<file path="config.mk">
export PLATFORM = ihp-sg13g2
export DESIGN_NAME = jk_drive_sequencer
export DESIGN_NICKNAME = d
export VERILOG_FILES = /design/src/rtl/jk_drive_sequencer.sv
export SDC_FILE = /design/constraint.sdc
export NUM_CORES = 1
export LEC_CHECK = 0
export BUFFER_PORTS_ARGS = -buffer_cell sg13g2_buf_2
export CAP_MARGIN = 20
export CORE_MARGIN = 25
export CORE_UTILIZATION = 40
export DETAILED_ROUTE_END_ITERATION = 6
export PLACE_DENSITY_LB_ADDON = 0.15
export SLEW_MARGIN = 10
export SYNTH_ARGS = -nofsm -noshare
export SYNTH_HDL_FRONTEND = slang
export SYNTH_SLANG_ARGS = --single-unit
export TNS_END_PERCENT = 5
</file>
<file path="constraint.sdc">
create_clock -name clk -period 2.08 [get_ports clk]
set_clock_uncertainty 0.1 [all_clocks]
set_input_delay 0.312 -clock clk [delete_from_list [all_inputs] [get_ports clk]]
set_output_delay 0.312 -clock clk [all_outputs]
set_load 0.02 [all_outputs]
</file>
<file path="src/rtl/jk_drive_sequencer.sv">
// Drives J/K excitation into a bank of W JK flip-flops, waits for it to settle and verifies q_fb.
// Optional macro JK_TOGGLE_DRIVE_EN selects toggle excitation (J=K=1) for changing bits.
module jk_drive_sequencer #(
    parameter int unsigned W             = 4,
    parameter int unsigned SETTLE_CYCLES = 2,
    parameter int unsigned MAX_RETRY     = 1
) (
    input  logic         clk,
    input  logic         reset_n,
    input  logic         req_valid,
    output logic         req_ready,
    input  logic [W-1:0] req_target,
    input  logic [W-1:0] q_fb,
    output logic [W-1:0] j,
    output logic [W-1:0] k,
    output logic         busy,
    output logic         done,
    output logic         err,
    output logic [W-1:0] mismatch
);

    typedef enum logic [1:0] {StIdle, StDrive, StSettle, StCheck} state_e;

    localparam logic [3:0] SettleLoad = 4'(SETTLE_CYCLES - 1);
    localparam logic [2:0] MaxRetry   = 3'(MAX_RETRY);

    state_e         state_q, state_d;
    logic [W-1:0]   target_q, target_d;
    logic [2:0]     retry_q, retry_d;
    logic [3:0]     settle_q, settle_d;
    logic [W-1:0]   j_q, j_d, k_q, k_d;
    logic           done_q, done_d, err_q, err_d;
    logic [W-1:0]   mismatch_q, mismatch_d;

    logic [W-1:0]   exc_t, exc_j, exc_k;

    // In IDLE the excitation is computed against the incoming request, otherwise the latched target
    assign exc_t = (state_q == StIdle) ? req_target : target_q;

`ifdef JK_TOGGLE_DRIVE_EN
    assign exc_j = q_fb ^ exc_t;
    assign exc_k = q_fb ^ exc_t;
`else
    assign exc_j = exc_t & ~q_fb;
    assign exc_k = q_fb & ~exc_t;
`endif

    always_comb begin
        state_d    = state_q;
        target_d   = target_q;
        retry_d    = retry_q;
        settle_d   = settle_q;
        j_d        = '0;
        k_d        = '0;
        done_d     = 1'b0;
        err_d      = 1'b0;
        mismatch_d = mismatch_q;
        unique case (state_q)
            StIdle: begin
                if (req_valid) begin
                    target_d   = req_target;
                    retry_d    = '0;
                    mismatch_d = '0;
                    j_d        = exc_j;
                    k_d        = exc_k;
                    state_d    = StDrive;
                end
            end
            StDrive: begin
                settle_d = SettleLoad;
                state_d  = StSettle;
            end
            StSettle: begin
                if (settle_q == 4'd0) begin
                    state_d = StCheck;
                end else begin
                    settle_d = settle_q - 4'd1;
                end
            end
            StCheck: begin
                if (q_fb == target_q) begin
                    done_d  = 1'b1;
                    state_d = StIdle;
                end else if (retry_q < MaxRetry) begin
                    retry_d = retry_q + 3'd1;
                    j_d     = exc_j;
                    k_d     = exc_k;
                    state_d = StDrive;
                end else begin
                    err_d      = 1'b1;
                    mismatch_d = q_fb ^ target_q;
                    state_d    = StIdle;
                end
            end
            default: state_d = StIdle;
        endcase
    end

    always_ff @(posedge clk or negedge reset_n) begin
        if (!reset_n) begin
            state_q    <= StIdle;
            target_q   <= '0;
            retry_q    <= '0;
            settle_q   <= '0;
            j_q        <= '0;
            k_q        <= '0;
            done_q     <= 1'b0;
            err_q      <= 1'b0;
            mismatch_q <= '0;
        end else begin
            state_q    <= state_d;
            target_q   <= target_d;
            retry_q    <= retry_d;
            settle_q   <= settle_d;
            j_q        <= j_d;
            k_q        <= k_d;
            done_q     <= done_d;
            err_q      <= err_d;
            mismatch_q <= mismatch_d;
        end
    end

    assign req_ready = (state_q == StIdle);
    assign busy      = (state_q != StIdle);
    assign j         = j_q;
    assign k         = k_q;
    assign done      = done_q;
    assign err       = err_q;
    assign mismatch  = mismatch_q;

endmodule

</file>
# == Yosys cells after proc, flatten, opt, wreduce, memory -nomap -nowiden ==
# Cells that the tools add are included.
# W data, S select, Z words.
# word_totals
ff_bits,27
latch_bits,0
ramBits,0
rom_bits,0
in_bits,11
output_inout_bits,16
word_cells,66
n_memories,0
# op_classes
addsub,2
mul,0
div,0
order_cmp,1
eq_ne,10
n_shift,0
mux,29
bitwise,5
reduce_logical,10
# op_table
op,n
$mux W4,11
$pmux W4 S2,4
$ne A2 B2 Y1 const B,6
$mux W3,3
$and A4 B4 Y4,2
$not A4 Y4,2
$pmux W2 S4,1
$reduce_and A4 Y1,2
$mux W1,7
$pmux W3 S2,1
$reduce_and A2 Y1,3
$reduce_bool A2 Y1,3
$eq A2 B2 Y1 const B,2
$eq A4 B4 Y1,1
$logic_not A4 Y1,1
$mux W2,2
$sub A4 B1 Y4 const B,1
$xor A4 B4 Y4,1
$add A3 B1 Y3 const B,1
$lt A3 B1 Y1 const B,1
$eq A2 B1 Y1 const B,1
$logic_not A2 Y1,1

# == Longest topological paths before layout ==
# Gate-level depths: netlist (run 1).
# logic_depth
ltp_word,7
mapped_depth,5
mapped_depth_nobuf,4

# == Worst setup path before layout (run 1) ==
# No wires, ideal clock.
# synth_path
path_type,flip-flop to flip-flop
start,register state_q[0]
end,register k_q[0] (netlist: k[0])
setup_time_ns,0.118
arrival_time_ns,0.882
t_required_ns,1.862
path_slack_ns,0.980
path_stages_with_launch,6
path_buffers,1
period_less_slack_ns,1.100
cell_sequence,dfrbpq_1 -> buf_16 -> nor2_2 -> inv_1 -> a21oi_1 -> and3_1
# synth_via
elab_chain_cells,7
word_cells_on_any_way,9
cone_classes,eq/ne: 1; mux: 5; bitwise: 2; reduce/logical: 1
# synth_rtl
element,line_no,rtl
from (decl),27,"state_e state_q, state_d;"
from (signal assigned),101,state_q <= StIdle;
from (signal assigned),111,state_q <= state_d;
$logic_not A2 Y1 *,--,
via req_ready,11,"output logic req_ready,"
$mux W4,38,assign exc_t = (state_q == StIdle) ? req_target : target_q;
$not A4 Y4,45,assign exc_k = q_fb & ~exc_t;
$and A4 B4 Y4,45,
$mux W4,84,end else if (retry_q < MaxRetry) begin
$mux W4,81,if (q_fb == target_q) begin
$pmux W4 S2 *,58,unique case (state_q)
via k_d[0],31,"logic [W-1:0] j_q, j_d, k_q, k_d;"
to (signal assigned),116,k_q <= k_d;
to (decl),31,
# The timed path passes the listed nets; every way through them passes the cells marked *.
# A chain may end at the register's enable or synchronous reset.

# == Worst setup path after layout (run 1) ==
# layout_path
start,register state_q[0]
end,output busy
# layout_via
elab_chain_cells,1
# layout_rtl
element,line_no,rtl
$reduce_bool A2 Y1,124,assign busy = (state_q != StIdle);
to (decl),16,"output logic busy,"
# Every way passes these cells.

==> summary.txt, run 1 <==
CTS
  • Worst-path clk slew: 50 ps
  • CTS tree: built
  • Hold_buf cts: 0
  • Clock sinks: 27
  • Clock Tree Buf Depth: 2
  • Root Buffer: buf_4
  • Num CTS Buffers: 5
  • H-tree depth: 2
  • Post-CTS Setup Bufs: 0
  • Post-CTS sizing: 0
  • Worst-Skew Late Latency: 190 ps

Pwr
  • Power Total: 1679 uW
  • Ratio of total power to cell area: 667.7 nW/um^2
  • Worst vdd ir: 3.966 mV
  • Leak Pwr: 0.1853 uW

Routing
  • 1st-pass router iterations: 4
  • Vias: 892
  • Final ANT Viol Nets: 0
  • DR WL/cell: 26.17 um
  • Final wirelength: 3.821 mm
  • Drc violations: 0
  • Via-to-Cell Ratio: 6.110
  • Initial DRC Count: 22

Setup path
  • Setup crit start kind: flop
  • Worst setup path start: state_q[0]$_DFFE_PN0P_
  • Kind of critical path: reg -> out
  • Worst Reg2Reg Path Length in Cells: 5
  • CP arrival: 960 ps
  • Crit path required time: 1670 ps
  • Flop-to-flop setup slack: 850 ps
  • Crit path to: busy
  • Setup crit end kind: output pin
  • Critical R2R Launch: state_q[0]$_DFFE_PN0P_
  • Maximum fanout along the worst path: 8
  • RR Endpoint: k[0]$_DFF_PN0_

Global routing
  • Largest net degree at the start of global routing: 9
  • GR Util All Layers: 3.579%
  • Initial antenna violation count: 0
  • First-pass GRT wire length: 6.134 mm
  • GRT overflow: 0
  • Vias in the first global route: 991

Synth
  • Post-synth net total: 121
  • Syn Area/Cell: 20.44 sq um
  • Post-Syn Instances: 110
  • Synth Warn #: 1
  • Post-synthesis sequential area ratio: 58.84%
  • Mapped Area: 2248 sq um
  • Top cell type's share of synthesized area: 58.84%
  • Post-synth cell types: 23
  • Register bit total from synthesis: 27
  • Dominant cell type by area after synthesis: dfrbpq_1
  • Ranking of synthesized cells by area: dfrbpq_1, and2_1, buf_16

Timing
  • RSZ-0062 raised after global routing: no
  • Final setup fails: 0
  • Tmin final: 1376 ps
  • PnR worst setup slack: 703.5 ps
  • Max-fanout violation count: 0
  • Final Cycle Share: 66.18%
  • Final Max Tran Viols: 0
  • Worst Max-Slew Pin Slew: 218.5 ps
  • Worst slew margin: 91.29%
  • Fmax achieved: 726.5 MHz
  • Endpoints failing hold: 0
  • Setup TNS: 0 ps

Place
  • Place WS: 797.9 ps
  • DP Wirelength: 3.031 mm
  • Total placed cells including tap cells: 140
  • Port Buffers: 26
  • RD Place Congestion: 0.5066
  • Post-DP Area: 2437 sq um

Final layout
  • Ant diodes: 0
  • Fin nets: 158
  • Register area: 1323 sq um
  • Footprint of the multi-input gates: 818.3 sq um
  • Non-filler cells, final: 146
  • Share of layout cells above drive strength 1: 26.03%
  • Filler cell count: 333
  • Design Area, Final: 2515 sq um
  • Area growth, synth to finish: 11.86%

Floorplanning
  • Die area: 15,620 sq um
  • Die W: 125.0 um
  • CORE AREA: 5343 sq um
  • FP Rows: 19
  • Chip Height: 125.0 um
  • Tap cells: 0
  • IO Pins: 27
  • Initial core utilization: 42.07%

Outcome
  • Status: complete, no violations

Worst hold path
  • Worst hold path class: in -> reg

Run
  • Max-cap violations: 0
==> registers in the layout (all words and copies together), names as in the netlist <==
| signal | count |
|---|---|
| k | 4 |
| retry_q | 3 |
| settle_q | 4 |
| j | 4 |
| done | 1 |
| mismatch | 4 |
| target_q | 4 |
| state_q | 2 |
| err | 1 |
==> routing by layer <==
metal / GRT usage, % / vias to the layer above / wire length [um] / part of all wire, %
Metal4: 0 / 0 / 8 / 0.21
Metal3: 6.017 / 4 / 1826 / 48
Metal2: 8.575 / 412 / 1986 / 52
Metal1: - / 476 / - / -
Metal5: 0 / - / 0 / 0
==> cells in the mapped netlist <==
library cell   n
nand2_1        5
nor2_2         1
xnor2_1        4
nand3_1        1
a21o_1         5
a21oi_1        6
nor2_1         7
xor2_1         1
nand2_2        2
dfrbpq_1      27
a22oi_1        3
buf_16         2
nand4_1        1
and2_1        10
inv_1          3
and4_1         1
and3_1         4
or3_1          2
nor2b_1        4
nor4_1         2
nor3_1         6
o21ai_1        9
mux2_2         4
==> stage by stage <==
stage | hold slack, ps | util, %
floorplan | 163.0 | -
global placement | 175.1 | 45.60
detailed placement | 176.0 | 45.60
CTS | 150.5 | 47.06
global route | 146.5 | 47.06
finish | 155.3 | 47.06
==> how the worst min path moves through the flow <==
stage	startpoint	end	slack (ps)	cells after the start
3_5_place_dp	retry_q[1]$_DFFE_PN0P_	retry_q[1]$_DFFE_PN0P_	180	1
6_report	q_fb[0]	j[0]$_DFF_PN0_	160	2
5_1_grt	q_fb[0]	j[0]$_DFF_PN0_	150	2
3_3_place_gp	retry_q[2]$_DFFE_PN0P_	retry_q[2]$_DFFE_PN0P_	180	1
2_1_floorplan	retry_q[2]$_DFFE_PN0P_	retry_q[2]$_DFFE_PN0P_	160	1
4_1_cts	q_fb[0]	j[0]$_DFF_PN0_	150	2
==> cell families (layout without fill, tap and decap cells) <==
group / Yosys count / count (layout) / share of synthesized area, %
XOR/XNOR: 5 / 5 / 3.229
AND/OR/NAND/NOR: 46 / 46 / 19.29
AO/OA/AOI/OAI: 23 / 23 / 10.33
buffers and inverters: 5 / 41 / 4.762
multiplexers: 4 / 4 / 3.551
flip-flops: 27 / 27 / 58.84
==> critical path: stages (launching register included) <==
cell      delay (ps)
dfrbpq_1         230
nor2_2            80
buf_1            180
inv_1            160
buf_2            130
==> cells in the final DEF, fill, tap and decap left out <==
master    netlist  routed
and2_1         10      10
mux2_2          4       4
a22oi_1         3       3
and3_1          4       4
dfrbpq_1       27      27
nor2b_1         4       4
nor2_1          7       7
buf_2           0      26
a21o_1          5       5
o21ai_1         9       9
nand2_2         2       2
buf_4           0       5
nor4_1          2       2
nand3_1         1       1
nor3_1          6       6
xor2_1          1       1
a21oi_1         6       6
and4_1          1       1
inv_1           3       4
nor2_2          1       1
buf_1           0       6
nand2_1         5       5
xnor2_1         4       4
or3_1           2       2
nand4_1         1       1
==> power by group <==
group / internal [uW] / switching [uW] / total, uW
combinational: 217 / 290 / 507
sequential: 918 / 63.3 / 981
clock: 90.2 / 101 / 191
total: 1230 / 453 / 1680
==> final cells by class <==
cell class,instances,area share [%]
flip-flops and latches,27,52.60
multi-input cells,78,32.54
repair buffers,32,11.11
clock buffers,5,2.886
inverters,3,0.6494
clock inverters,1,0.2165
No activity file was read; power rests on OpenSTA's default activity.
==> inputs of run 2 (changes only) <==
ABC_AREA = 1   (was default)
clock period = 1.12 ns   (was 2.08 ns; I/O delays follow)
==> run 2 against run 1 <==
Register-to-register slack got worse by 810 ps. Non-clock buffer count rose by 10. Clock-buffer cell count did not move. Core utilization rose by 3.0 points. Sequential power rose by 89%. Critical path depth rose by 1. First-iteration DRC count rose by 120%. Die area rose by 1.7%. Sequential cell count did not move. Global-route usage rose by 0.14 points. Clock power rose by 86%. Total power rose by 99%. Highest routed layer unchanged.
==> summary.txt, run 2 <==
Outcome
  • Status: complete, no violations (unchanged)

Run
  • Max-cap violations: 0 (unchanged)

Setup path
  • Largest stage delay, worst path: 210 ps (was 230 ps)
  • Sum of buffers and inverters on the critical path: 1 (was 3)
  • Crit path required time: 1090 ps (was 1670 ps)
  • Delay-heaviest family, CP: compound AO/OA/AOI/OAI gates (was buffers and inverters)
  • CP arrival: 1050 ps (was 960 ps)
  • Worst-path cell chain: xnor2_1 -> nand2_2 -> o21ai_1 -> buf_2 -> a21oi_2 (was nor2_2 -> buf_1 -> inv_1 -> buf_2)
  • Kind of critical path: reg -> reg (was reg -> out)
  • Maximum fanout along the worst path: 6 (was 8)
  • Setup crit start kind: flop (unchanged)
  • Setup crit end kind: flop (was output pin)
  • Slowest cell on the critical path: dfrbpq_1 (unchanged)

Global routing
  • Metal3 usage: 5.455% (was 6.017%)
  • GR Util All Layers: 3.722% (was 3.579%)
  • GRT overflow: 0 (unchanged)
  • Initial antenna violation count: 0 (unchanged)
  • Vias in the first global route: 968 (was 991)
  • Largest net degree at the start of global routing: 9 (unchanged)
  • Metal4 Use GR: 0% (unchanged)
  • Metal2 Use GR: 9.959% (was 8.575%)
  • GR peak layer: Metal2 (unchanged)
  • First-pass GRT wire length: 6.336 mm (was 6.134 mm)

Routing
  • Via-to-Cell Ratio: 5.229 (was 6.110)
  • Initial DRC Count: 49 (was 22)
  • 1st-pass router iterations: 4 (unchanged)
  • DR WL/cell: 22.28 um (was 26.17 um)
  • Final ANT Viol Nets: 0 (unchanged)
  • Final wirelength: 3.989 mm (was 3.821 mm)
  • Vias: 936 (was 892)
  • Drc violations: 0 (unchanged)

Synth
  • Post-synth top cells: dfrbpq_1, nand2_1, nor2_1 (was dfrbpq_1, and2_1, o21ai_1)
  • Post-synth net total: 145 (was 121)
  • Most common cell in the netlist: dfrbpq_1 (unchanged)
  • Dominant cell type by area after synthesis: dfrbpq_1 (unchanged)
  • Synth Flop Type: dfrbpq_1 (unchanged)
  • Post-synth cell types: 18 (was 23)
  • Mapped Area: 2312 sq um (was 2248 sq um)
  • Ranking of synthesized cells by area: dfrbpq_1, a21oi_2, nand2_1 (was dfrbpq_1, and2_1, buf_16)
  • Register bit total from synthesis: 27 (unchanged)
  • Post-Syn Instances: 134 (was 110)
  • Syn Area/Cell: 17.25 sq um (was 20.44 sq um)
  • Post-synthesis sequential area ratio: 57.22% (was 58.84%)
  • Synth Warn #: 1 (unchanged)
  • Top cell type's share of synthesized area: 57.22% (was 58.84%)

Final layout
  • Share of layout cells above drive strength 1: 32.40% (was 26.03%)
  • Non-filler cells, final: 179 (was 146)
  • Core Util, Final: 50.02% (was 47.06%)
  • Design Area, Final: 2707 sq um (was 2515 sq um)
  • Commonest non-fill, non-tap cells in the layout: buf_2, dfrbpq_1, nand2_1, inv_1, nor2_1 (was dfrbpq_1, buf_2, and2_1, o21ai_1, nor2_1)
  • Commonest non-fill, non-tap cell in the layout: buf_2 (was dfrbpq_1)
  • Area growth, synth to finish: 17.11% (was 11.86%)
  • Ant diodes: 0 (unchanged)
  • Fin nets: 191 (was 158)

Floorplanning
  • Tap cells: 0 (unchanged)
  • FP Rows: 19 (unchanged)
  • IO Pins: 27 (unchanged)
  • Die W: 126.0 um (was 125.0 um)
  • Die area: 15,880 sq um (was 15,620 sq um)
  • CORE AREA: 5412 sq um (was 5343 sq um)
  • Chip Height: 126.0 um (was 125.0 um)
  • Initial core utilization: 42.71% (was 42.07%)

CTS
  • Clock sinks: 27 (unchanged)
  • Root Buffer: buf_4 (unchanged)
  • CTS tree: built (unchanged)
  • Worst-Skew Late Latency: 190 ps (about the same)
  • Clock Tree Buf Depth: 2 (unchanged)
  • Worst-path clk slew: 50 ps (about the same)
  • Num CTS Buffers: 5 (unchanged)
  • H-tree depth: 2 (unchanged)

Timing
  • Max-fanout violation count: 0 (unchanged)
  • RSZ-0062 raised after global routing: yes (was no)
  • Worst slew margin: 91.22% (was 91.29%)
  • Fmax achieved: 926.0 MHz
  • Tmin final: 1080 ps
  • Final Cycle Share: 96.42%
  • Endpoints failing hold: 0 (unchanged)
  • Worst Max-Slew Pin Slew: 220.2 ps (was 218.5 ps)
  • Final Max Tran Viols: 0 (unchanged)
  • Final setup fails: 0 (unchanged)
  • Hold WS: 48.54 ps (was 155.3 ps)

Place
  • Total placed cells including tap cells: 167 (was 140)
  • DP Wirelength: 3.292 mm (was 3.031 mm)
  • RD Place Congestion: 0.4904 (was 0.5066)
  • Post-DP Area: 2584 sq um (was 2437 sq um)
  • Port Buffers: 26 (unchanged)

Pwr
  • Leak Pwr: 0.1789 uW (was 0.1853 uW)
  • Ratio of total power to cell area: 1237 nW/um^2 (was 667.7 nW/um^2)
  • Worst vdd ir: 4.081 mV (was 3.966 mV)

Worst hold path
  • Worst hold path class: in -> reg (unchanged)
==> run 2: cell count changes after synthesis, sizes merged, moves of 4 or more <==
cell,previous run,this run
nand3,1,5
inv,3,15
and3,4,0
nand2b,0,8
nand2,7,26
mux2,4,0
and2,10,0
a21oi,6,15
a21o,5,0
nor2,8,18
nor3,6,0
==> run 2: metrics by stage <==
stage,worst slack [ps],setup TNS (ps),total power [uW]
2_1_floorplan,172.1,0,2649
3_3_place_gp,35.03,0,2958
3_5_place_dp,15.00,0,2986
4_1_cts,43.74,0,3359
5_1_grt,-52.79,-542.9,3577
6_report,40.14,0,3350
==> run 2: cell type report <==
type	count	area, sq um
fill	333	2705
clock buffer	5	72.58
clock inverter	1	5.443
timing repair buffer	42	362.9
multi-input combinational	89	858.2
inverter	15	83.46
sequential	27	1325
==> run 2: worst register-to-register path: stages (launching register included) <==
cell and delay, ps:
dfrbpq_1 210, xnor2_1 160, nand2_2 100, o21ai_1 150, buf_2 170, a21oi_2 70
==> run 2: worst paths after layout <==
| path | start | to | slack, ps | depth (start not counted) |
|---|---|---|---|---|
| worst max-delay path | target_q[2]$_DFFE_PN0P_ | k[0]$_DFF_PN0_ | 40 | 5 |
| worst min-delay path | q_fb[1] | k[1]$_DFF_PN0_ | 50 | 3 |
| worst max register to register | target_q[2]$_DFFE_PN0P_ | k[0]$_DFF_PN0_ | 40 | 5 |
| worst min register to register | settle_q[3]$_DFFE_PN0P_ | settle_q[3]$_DFFE_PN0P_ | 180 | 1 |
| max in group asynchronous | reset_n | k[2]$_DFF_PN0_ | 540 | 2 |
| min in group asynchronous | reset_n | target_q[0]$_DFFE_PN0P_ | 90 | 1 |
==> run 2: logic make-up (layout without fill, tap and decap cells) <==
family,after synthesis,count (layout),share of synthesized area [%]
xor+xnor,6,6,3.768
compound gates,25,25,12.17
buf+inv,18,63,5.651
simple gates,58,58,21.19
flops,27,27,57.22
==> run 2: layer usage <==
metal / up-vias / wire, um / share of wire, %
Metal5: - / 0 / 0
Metal4: 0 / 97 / 2.4
Metal3: 12 / 1618 / 41
Metal2: 390 / 2272 / 57
Metal1: 534 / - / -
==> run 2: what timing repair did <==
item,CTS,global route
endpoints found under the setup margin,1,22
hold buffers,0,0
gates cloned,0,0
pin swaps,1,2
resized for setup,0,1
setup buffers,2,4
==> run 2: where the power goes <==
part	total (uW)	internal (uW)	switching, uW
Combinational	1140	454	687
Clock	356	168	188
Sequential	1850	1730	123
Total	3350	2350	998
==> inputs of run 3 (changes only) <==
CORE_UTILIZATION = 38   (was 40)
==> run 3 against run 2 <==
Die area increased by 3.2%. Sequential share of layout area is 0.50 points higher. Hold slack got worse by 1.2 ps. Final cell count down 1.7%. Setup slack gained 57 ps. Routed wire length up 2.5%. Core utilization decreased by 4.0 points. Cell area is 0.74% lower. Global-route usage hardly changed. Sequential power is essentially flat. Total power decreased by 0.24%. First-iteration DRC count down 8.2%.
==> summary.txt, run 3 (synthesis results as in run 2) <==
Final layout
  • Design Area, Final: 2687 sq um (was 2707 sq um)
  • Core Util, Final: 45.99% (was 50.02%)
  • Share of layout cells above drive strength 1: 33.52% (was 32.40%)
  • Commonest non-fill, non-tap cell in the layout: buf_2 (unchanged)
  • Ant diodes: 0 (unchanged)
  • Area growth, synth to finish: 16.25% (was 17.11%)
  • Non-filler cells, final: 176 (was 179)
  • Commonest non-fill, non-tap cells in the layout: buf_2, dfrbpq_1, nand2_1, inv_1, nor2_1 (unchanged)
  • Fin nets: 188 (was 191)

Timing
  • Final Cycle Share: 91.31% (was 96.42%)
  • Worst Max-Slew Pin Slew: 224.1 ps (was 220.2 ps)
  • RSZ-0062 raised after global routing: yes (unchanged)
  • Worst slew margin: 91.06% (was 91.22%)
  • Endpoints failing hold: 0 (unchanged)
  • Tmin final: 1023 ps (was 1080 ps)
  • Max-fanout violation count: 0 (unchanged)
  • Fmax achieved: 977.9 MHz (was 926.0 MHz)
  • Final setup fails: 0 (unchanged)
  • Setup TNS: 0 ps (unchanged)
  • Final Max Tran Viols: 0 (unchanged)

Floorplanning
  • Die W: 128.0 um (was 126.0 um)
  • Initial core utilization: 39.57% (was 42.71%)
  • CORE AREA: 5842 sq um (was 5412 sq um)
  • Tap cells: 0 (unchanged)
  • Chip Height: 128.0 um (was 126.0 um)
  • IO Pins: 27 (unchanged)
  • FP Rows: 20 (was 19)
  • Die area: 16,380 sq um (was 15,880 sq um)

Place
  • DP Wirelength: 3.378 mm (was 3.292 mm)
  • RD Place Congestion: 0.5039 (was 0.4904)
  • Total placed cells including tap cells: 168 (was 167)
  • Port Buffers: 26 (unchanged)
  • Post-DP Area: 2582 sq um (was 2584 sq um)

Worst hold path
  • Worst hold path class: in -> reg (unchanged)

Run
  • Max-cap violations: 0 (unchanged)

Routing
  • Final ANT Viol Nets: 0 (unchanged)
  • 1st-pass router iterations: 4 (unchanged)
  • Drc violations: 0 (unchanged)
  • Final wirelength: 4.088 mm (was 3.989 mm)
  • Initial DRC Count: 45 (was 49)
  • Vias: 947 (was 936)
  • DR WL/cell: 23.23 um (was 22.28 um)
  • Via-to-Cell Ratio: 5.381 (was 5.229)

Setup path
  • Sum of buffers and inverters on the critical path: 3 (was 1)
  • Crit path required time: 850 ps (was 1090 ps)
  • Delay-heaviest family, CP: buffers and inverters (was compound AO/OA/AOI/OAI gates)
  • Most used cell, CP: buf_2
  • CP arrival: 750 ps (was 1050 ps)
  • Maximum fanout along the worst path: 5 (was 6)
  • Kind of critical path: reg -> out (was reg -> reg)
  • Largest stage delay, worst path: 200 ps (was 210 ps)
  • Setup crit start kind: flop (unchanged)
  • Slowest cell on the critical path: dfrbpq_1 (unchanged)
  • Worst-path cell chain: nor2_2 -> buf_2 -> inv_1 -> buf_2 (was xnor2_1 -> nand2_2 -> o21ai_1 -> buf_2 -> a21oi_2)
  • Setup crit end kind: output pin (was flop)

CTS
  • CTS tree: built (unchanged)
  • Num CTS Buffers: 5 (unchanged)
  • Root Buffer: buf_4 (unchanged)
  • Clock Tree Buf Depth: 2 (unchanged)
  • Worst-Skew Late Latency: 190 ps (about the same)
  • Worst-path clk slew: 50 ps (about the same)
  • H-tree depth: 2 (unchanged)
  • Hold_buf cts: 0 (unchanged)
  • Clock sinks: 27 (unchanged)

Global routing
  • Largest net degree at the start of global routing: 9 (unchanged)
  • Vias in the first global route: 1,014 (was 968)
  • GR peak layer: Metal2 (unchanged)
  • GRT overflow: 0 (unchanged)
  • First-pass GRT wire length: 6.631 mm (was 6.336 mm)
  • GR Util All Layers: 3.769% (was 3.722%)
  • Metal3 usage: 5.938% (was 5.455%)
  • Metal2 Use GR: 9.557% (was 9.959%)
  • Initial antenna violation count: 0 (unchanged)
  • Metal4 Use GR: 0% (unchanged)

Pwr
  • Leak Pwr: 0.2071 uW (was 0.1789 uW)
  • Worst vdd ir: 20.18 mV (was 4.081 mV)
  • Power Total: 3342 uW (was 3350 uW)
  • Ratio of total power to cell area: 1244 nW/um^2 (was 1237 nW/um^2)

Outcome
  • Status: complete, no violations (unchanged)
run 3: cell types whose count changed in the layout (fill, tap and decap cells not counted), sizes merged:
| cell | before | now |
|---|---|---|
| buf | 47 | 44 |
run 3: final timing paths:
check | slack [ps] | end | cells after the start | startpoint
hold reg to reg | 180 | settle_q[3]$_DFFE_PN0P_ | 1 | settle_q[3]$_DFFE_PN0P_
max in group asynchronous | 520 | target_q[3]$_DFFE_PN0P_ | 2 | reset_n
min in group asynchronous | 100 | target_q[2]$_DFFE_PN0P_ | 1 | reset_n
setup / recovery | 100 | busy | 4 | state_q[0]$_DFFE_PN0P_
hold / removal | 50 | k[0]$_DFF_PN0_ | 3 | q_fb[0]
setup reg to reg | 100 | j[3]$_DFF_PN0_ | 5 | target_q[3]$_DFFE_PN0P_
run 3: report_power, final:
group	switching (uW)	total, uW	internal (uW)
combinational	690	1130	438
clock	190	357	168
sequential	121	1860	1740
run 3: worst register-to-register path: stages, from the launching register on:
cell,delay (ps)
dfrbpq_1,210
xnor2_1,120
nand2_2,90
o21ai_1,150
buf_4,170
a21oi_2,60
run 3: metrics by stage:
step	worst slack (ps)	hold slack [ps]
finish	97.38	47.30
global route	-24.48	33.98
CTS	21.15	33.89
detailed placement	15.44	170.9
global placement	33.77	167.0
floorplan	172.1	154.3
run 3: area by class of cell:
class | instances | area (sq um)
Timing Repair Buffer | 39 | 339.3
Clock buffer | 5 | 72.58
Fill cell | 372 | 3155
Clock inverter | 1 | 5.443
Inverter | 15 | 83.46
Multi-Input combinational cell | 89 | 858.2
Sequential cell | 27 | 1328
run 3: per-layer routing:
layer	up-vias	wire, um
Metal1	531	-
Metal5	-	0
Metal2	411	2252
Metal3	5	1812
Metal4	0	23
run 3: repair_timing:
action,in CTS,in global routing
setup buffers,0,2
setup endpoints to repair,0,18
gates resized for setup,0,5
